$ cat config.mk
export PLATFORM = asap7
export DESIGN_NAME = dsp_mac_frame
export DESIGN_NICKNAME = d
export VERILOG_FILES = /design/src/rtl/dsp_mac_frame.sv
export SDC_FILE = /design/constraint.sdc
export NUM_CORES = 2
export LEC_CHECK = 0
export ABC_CLOCK_PERIOD_IN_PS = 1576
export BUFFER_PORTS_ARGS = -buffer_cell BUFx4_ASAP7_75t_R
export CAP_MARGIN = 10
export CORE_MARGIN = 1.2
export CORE_UTILIZATION = 50
export CORNER = TC
export CTS_BUF_LIST = BUFx4_ASAP7_75t_R BUFx8_ASAP7_75t_R
export DETAILED_ROUTE_END_ITERATION = 8
export GPL_TIMING_DRIVEN = 0
export PLACE_DENSITY = 0.69
export SLEW_MARGIN = 0
export SYNTH_ARGS = -nofsm -noshare
export SYNTH_HDL_FRONTEND = slang
export SYNTH_SLANG_ARGS = --single-unit
$ cat constraint.sdc
# times in ps, capacitances in fF
create_clock -name CLK -period 1576 [get_ports CLK]
set_input_delay 315.2 -clock CLK [delete_from_list [all_inputs] [get_ports CLK]]
set_output_delay 315.2 -clock CLK [all_outputs]
set_load 10 [all_outputs]
$ cat src/rtl/dsp_mac_frame.sv
// Signed multiply-accumulate slice with an optional D+/-B pre-adder. It sums one frame of
// products over a runtime length and has valid/ready flow control on the input and output sides.
module dsp_mac_frame #(
    parameter int A_WIDTH   = 18,
    parameter int B_WIDTH   = 18,
    parameter int ACC_WIDTH = 48,
    parameter int LEN_WIDTH = 8,
    parameter int PRE_ADD   = 1,
    parameter int SATURATE  = 1
) (
    input  logic                        CLK,
    input  logic                        RSTN,
    input  logic                        CLEAR,
    input  logic                        IN_VALID,
    output logic                        IN_READY,
    input  logic signed [A_WIDTH-1:0]   A,
    input  logic signed [B_WIDTH-1:0]   B,
    input  logic signed [B_WIDTH-1:0]   D,
    input  logic                        PRE_SUB,
    input  logic [LEN_WIDTH-1:0]        FRAME_LEN,
    output logic                        OUT_VALID,
    input  logic                        OUT_READY,
    output logic signed [ACC_WIDTH-1:0] P,
    output logic                        OVF
);
    localparam int PROD_W = A_WIDTH + B_WIDTH + 1;

    logic adv;
    logic accept;

    logic signed [B_WIDTH:0] d_ext;
    logic signed [B_WIDTH:0] b_ext;
    logic signed [B_WIDTH:0] pre_sum;

    logic [LEN_WIDTH-1:0] cnt;
    logic [LEN_WIDTH-1:0] len_q;
    logic [LEN_WIDTH-1:0] len_eff;
    logic                 first_in;
    logic                 last_in;

    logic                      s1_valid;
    logic                      s1_first;
    logic                      s1_last;
    logic signed [A_WIDTH-1:0] s1_a;
    logic signed [B_WIDTH:0]   s1_b;

    logic                     s2_valid;
    logic                     s2_first;
    logic                     s2_last;
    logic signed [PROD_W-1:0] s2_prod;
    logic signed [PROD_W-1:0] mul_a;
    logic signed [PROD_W-1:0] mul_b;

    logic signed [ACC_WIDTH-1:0] acc;
    logic                        frm_ovf;
    logic signed [ACC_WIDTH:0]   base_ext;
    logic signed [ACC_WIDTH:0]   prod_ext;
    logic signed [ACC_WIDTH:0]   sum;
    logic                        sum_ovf;
    logic signed [ACC_WIDTH-1:0] acc_res;
    logic                        frm_next;

    logic                        out_valid_q;
    logic signed [ACC_WIDTH-1:0] p_q;
    logic                        ovf_q;

    assign adv      = !(out_valid_q && !OUT_READY) && !CLEAR;
    assign IN_READY = adv && RSTN;
    assign accept   = IN_VALID && IN_READY;

    assign d_ext = {D[B_WIDTH-1], D};
    assign b_ext = {B[B_WIDTH-1], B};

    always_comb begin
        pre_sum = b_ext;
        if (PRE_ADD != 0) begin
            pre_sum = PRE_SUB ? (d_ext - b_ext) : (d_ext + b_ext);
        end
    end

    // Frame position is tracked at the input so first/last travel with each sample
    // and back-to-back frames need no bubble.
    assign first_in = (cnt == '0);
    assign len_eff  = first_in ? ((FRAME_LEN == '0) ? LEN_WIDTH'(1) : FRAME_LEN) : len_q;
    assign last_in  = (cnt == len_eff - LEN_WIDTH'(1));

    assign mul_a = {{(PROD_W - A_WIDTH){s1_a[A_WIDTH-1]}}, s1_a};
    assign mul_b = {{(PROD_W - B_WIDTH - 1){s1_b[B_WIDTH]}}, s1_b};

    // One guard bit above the accumulator exposes overflow as a sign disagreement.
    assign base_ext = s2_first ? '0 : {acc[ACC_WIDTH-1], acc};
    assign prod_ext = {{(ACC_WIDTH + 1 - PROD_W){s2_prod[PROD_W-1]}}, s2_prod};
    assign sum      = base_ext + prod_ext;
    assign sum_ovf  = sum[ACC_WIDTH] ^ sum[ACC_WIDTH-1];
    assign frm_next = (s2_first ? 1'b0 : frm_ovf) | sum_ovf;

    always_comb begin
        acc_res = sum[ACC_WIDTH-1:0];
        if ((SATURATE != 0) && sum_ovf) begin
            acc_res = sum[ACC_WIDTH] ? {1'b1, {(ACC_WIDTH-1){1'b0}}}
                                     : {1'b0, {(ACC_WIDTH-1){1'b1}}};
        end
    end

    always_ff @(posedge CLK) begin
        if (!RSTN) begin
            cnt         <= '0;
            len_q       <= '0;
            s1_valid    <= 1'b0;
            s1_first    <= 1'b0;
            s1_last     <= 1'b0;
            s1_a        <= '0;
            s1_b        <= '0;
            s2_valid    <= 1'b0;
            s2_first    <= 1'b0;
            s2_last     <= 1'b0;
            s2_prod     <= '0;
            acc         <= '0;
            frm_ovf     <= 1'b0;
            out_valid_q <= 1'b0;
            p_q         <= '0;
            ovf_q       <= 1'b0;
        end else if (CLEAR) begin
            // The partial frame is dropped but a finished result still completes its handshake.
            s1_valid <= 1'b0;
            s2_valid <= 1'b0;
            cnt      <= '0;
            acc      <= '0;
            frm_ovf  <= 1'b0;
            if (OUT_READY) begin
                out_valid_q <= 1'b0;
            end
        end else if (adv) begin
            s1_valid <= accept;
            if (accept) begin
                s1_a     <= A;
                s1_b     <= pre_sum;
                s1_first <= first_in;
                s1_last  <= last_in;
                cnt      <= last_in ? '0 : cnt + LEN_WIDTH'(1);
                if (first_in) begin
                    len_q <= len_eff;
                end
            end

            s2_valid <= s1_valid;
            s2_first <= s1_first;
            s2_last  <= s1_last;
            s2_prod  <= mul_a * mul_b;

            out_valid_q <= s2_valid && s2_last;
            if (s2_valid) begin
                if (s2_last) begin
                    p_q     <= acc_res;
                    ovf_q   <= frm_next;
                    acc     <= '0;
                    frm_ovf <= 1'b0;
                end else begin
                    acc     <= acc_res;
                    frm_ovf <= frm_next;
                end
            end
        end
    end

    assign OUT_VALID = out_valid_q;
    assign P         = p_q;
    assign OVF       = ovf_q;

endmodule
==> metrics.md <==
| Metric | Value |
|---|---|
| Post-route cell area | 398.6 sq um |
| # Max-Cap Violations | 0 |
| Final worst setup slack | 442.4 ps |
| Static leakage | 392.5 nW |
| Max clock buf depth | 2 |
| Max-slew violation count | 0 |
| Synth top area cells | FAx1, DFFHQNx1, NOR2x1 |
| Net count after synthesis | 3,631 |
| Iter 0 DRT Violations | approximately 590 |
| GP Congestion | between 0.6 and 0.7 |
| Vias | 26.16k |
| Core Box Area | 733.4 sq um |
| Final setup viols | 0 |
| Syn_area_per_cell | 0.1145 sq um |
| Share of layout cells above drive strength 1 | between 30% and 40% |
| Htree depth | 4 |
| Vias per inst | 7.181 |
| Die span in x | 29.65 um |
| GR M2 Demand/Resource | 26.69% |
| Final wirelength | 8.352 mm |
| Diodes inserted | 0 |
| I/O pin count | 119 |
| Num rows | 100 |
| DRT antenna net count | 0 |
| GR Util M3 | 24.41% |
| Max Freq | 882.2 MHz |
| Critical path class | reg2reg |
| Post-synth top cells | INVx1, NOR2x1, FAx1 |
| Post-synth top area cell | FAx1 |
| Post-CTS sizing | 0 |
| DP Wirelength | roughly 7 mm |
| Crit path launch type | register |
| Max Fanout on Critical Path | 10 |
| Synth warn | 1 |
| Seq/Total Area, Yosys | 15.32% |
| Most frequent cell after synthesis | INVx1 |
| Worst-Margin Slew | 201.9 ps |
| Pwr dens | 1245 nW/um^2 |
| Vias in the first global route | 24.16k |
| Clock tree from TritonCTS | built |
| Slew Limit Headroom | 36.91% |
| GRT Residual Overflow | 0 |
| M4 GRT Util | 2.565% |
| Starting Density | 50.62% |
| Final Power | 0.4965 mW |
| Placed cell area | 390.6 sq um |
| Synth Flop Type | DFFHQNx1 |
| Pre-antenna DRT Iters | 4 |
| GRT Util Overall | 11.45% |
| Die Ht | 29.65 um |
| Setup TNS Final | 0 ps |
| Distinct cells, synth | 52 |
| Worst setup EP type | register |
| Drt wl/cell | 2.293 um |
| DR DRC count | 0 |
| Seq cells post-synth | 195 |
| Area of the die | roughly 880 sq um |
| Tcrit/Tclk final | 71.93% |
| Area grow syn2layout | 7.368% |
| Asr flop ratio synth | 0% |
| Status | finished, final reports clean |
| Unrepaired setup endpoints after global routing | false |
| Final min period | 1134 ps |
| Pre-CTS WS | 423.3 ps |
| Synth Instances | between 3k and 4k |
| Worst VDD drop | around 0.84 mV |
| Setup crit start | s1_a[2]$_SDFFE_PN0P_ |
| Hold Buf Count CTS | 0 |
| Total CTS buffers | 17 |
| Post-CTS setup buffers | 0 |
| Post-synthesis cell area | 371.3 sq um |
| Final hold vios | 0 |
| First-pass GRT wire length | 12.98 mm |
| Most Crowded Layer GR | M2 |
| Clock Sinks | slightly below 200 |
| Largest net degree at the start of global routing | 26 |
| HP Start | s1_last$_SDFFE_PN0P_ |
| Root Buffer Master | BUFx8 |
| Worst EP required | 1638 ps |
| Clk_skew | 8.281 ps |
| Top cell type's share of synthesized area | 17.65% |
| Reg2Reg Launch Point | s1_a[2]$_SDFFE_PN0P_ |
| CP arrival | ~1200 ps |
| Port-buffer cells | 118 |
| Worst min-delay path category | reg2reg |
| Worst-skew pair later-pin latency | approximately 76 ps |
| Fin nets | 3,768 |
| Clock edge transition at the registers on the reported setup and hold paths | 25 ps |
-- layout make-up --
class                      instances  area [sq um]
timing repair buffer             118         12.04
fill                            4177         334.8
buffer                           190         14.57
clock buffer                      17         2.974
clock inverter                    15         5.016
multi-input combinational       2201         271.1
inverter                         656         28.75
sequential                       195         56.86
tap                              251         7.319
-- worst max-delay path, stage by stage (launching register included) --
cell      delay [ps]
DFFHQNx1          53
BUFx2             31
BUFx2             45
BUFx2             54
NOR2x1            27
FAx1              74
INVx1             31
FAx1              74
XOR2x2            51
FAx1             143
NOR3x2            51
FAx1             121
OR2x2             43
AO211x2           29
AND3x1            35
OA21x2            27
OA31x2            29
OA21x2            26
OA211x2           36
NAND2x1           20
AO32x1            39
NAND2x1           20
AO21x1            22
AND4x1            28
-- path summary, 6_finish.rpt --
| kind | end | depth (start not counted) | slack [ps] |
|---|---|---|---|
| worst max-delay path | s2_prod[34]$_SDFFE_PN0P_ | 23 | 442 |
| worst min register to register | s1_last$_SDFFE_PN0P_ | 2 | 67 |
| worst max register to register | s2_prod[34]$_SDFFE_PN0P_ | 23 | 442 |
| worst min-delay path | s1_last$_SDFFE_PN0P_ | 2 | 67 |
-- state kept, by name, indices dropped and copies added, names as in the netlist --
register,cells
P,48
acc,48
s2_prod,37
s1_b,19
s1_a,18
cnt,8
len_q,8
OUT_VALID,1
OVF,1
frm_ovf,1
s1_first,1
s1_last,1
s1_valid,1
s2_first,1
s2_last,1
s2_valid,1
-- where the power goes --
part / switching, mW / internal [mW] / total (mW)
combinational: 0.117 / 0.0907 / 0.209
sequential: 0.00602 / 0.153 / 0.159
clock: 0.0791 / 0.0497 / 0.129
total: 0.203 / 0.293 / 0.496
-- through the flow --
stage               hold WS [ps]  util (%)  cells
global route               69.19     54.35   3643
global placement           65.28     53.26   3611
floorplan                  62.61         -   3242
detailed placement         66.67     53.26   3611
finish                     66.78     54.35   3643
CTS                        66.67     54.35   3643
-- per-layer routing --
metal  routed length [um]  vias up
M7                      0        -
M5                    142        2
M1                      -     9612
M2                   3059    14920
M3                   4302     1507
M6                      5        0
M4                    842      123
-- cell usage in the layout (no fill, tap or decap), types with 4 or more instances in the layout --
cell type  instances
NAND2x1          144
OA211x2          120
AND3x1            66
AO21x1           116
AND2x2           166
AND4x1            15
AOI211x1           8
OR2x2            108
DFFHQNx1         195
OA22x2            11
FAx1             321
AO22x1            19
BUFx6f             8
OAI22x1           11
AO221x1           15
AO32x1            23
AND5x1             4
AO21x2             4
XNOR2x1            9
NOR2x1           386
OR3x1             64
OA21x2            97
OA31x2             5
BUFx4            118
INVx1            654
OR4x1             13
BUFx8             17
MAJx2             95
OAI21x1           38
XNOR2x2          176
XOR2x2           112
BUFx2            177
AOI21x1           26
-- logic make-up after synthesis --
kind of cell             after synthesis  share of synthesized area [%]
AND/OR/NAND/NOR                      977                          23.41
buffers and inverters                846                          11.67
AO/OA/AOI/OAI                        510                          15.69
adder cells (fa/ha/maj)              416                          21.01
XOR/XNOR                             298                          12.91
flip-flops                           195                          15.32
(Power assumes the default switching activity.)
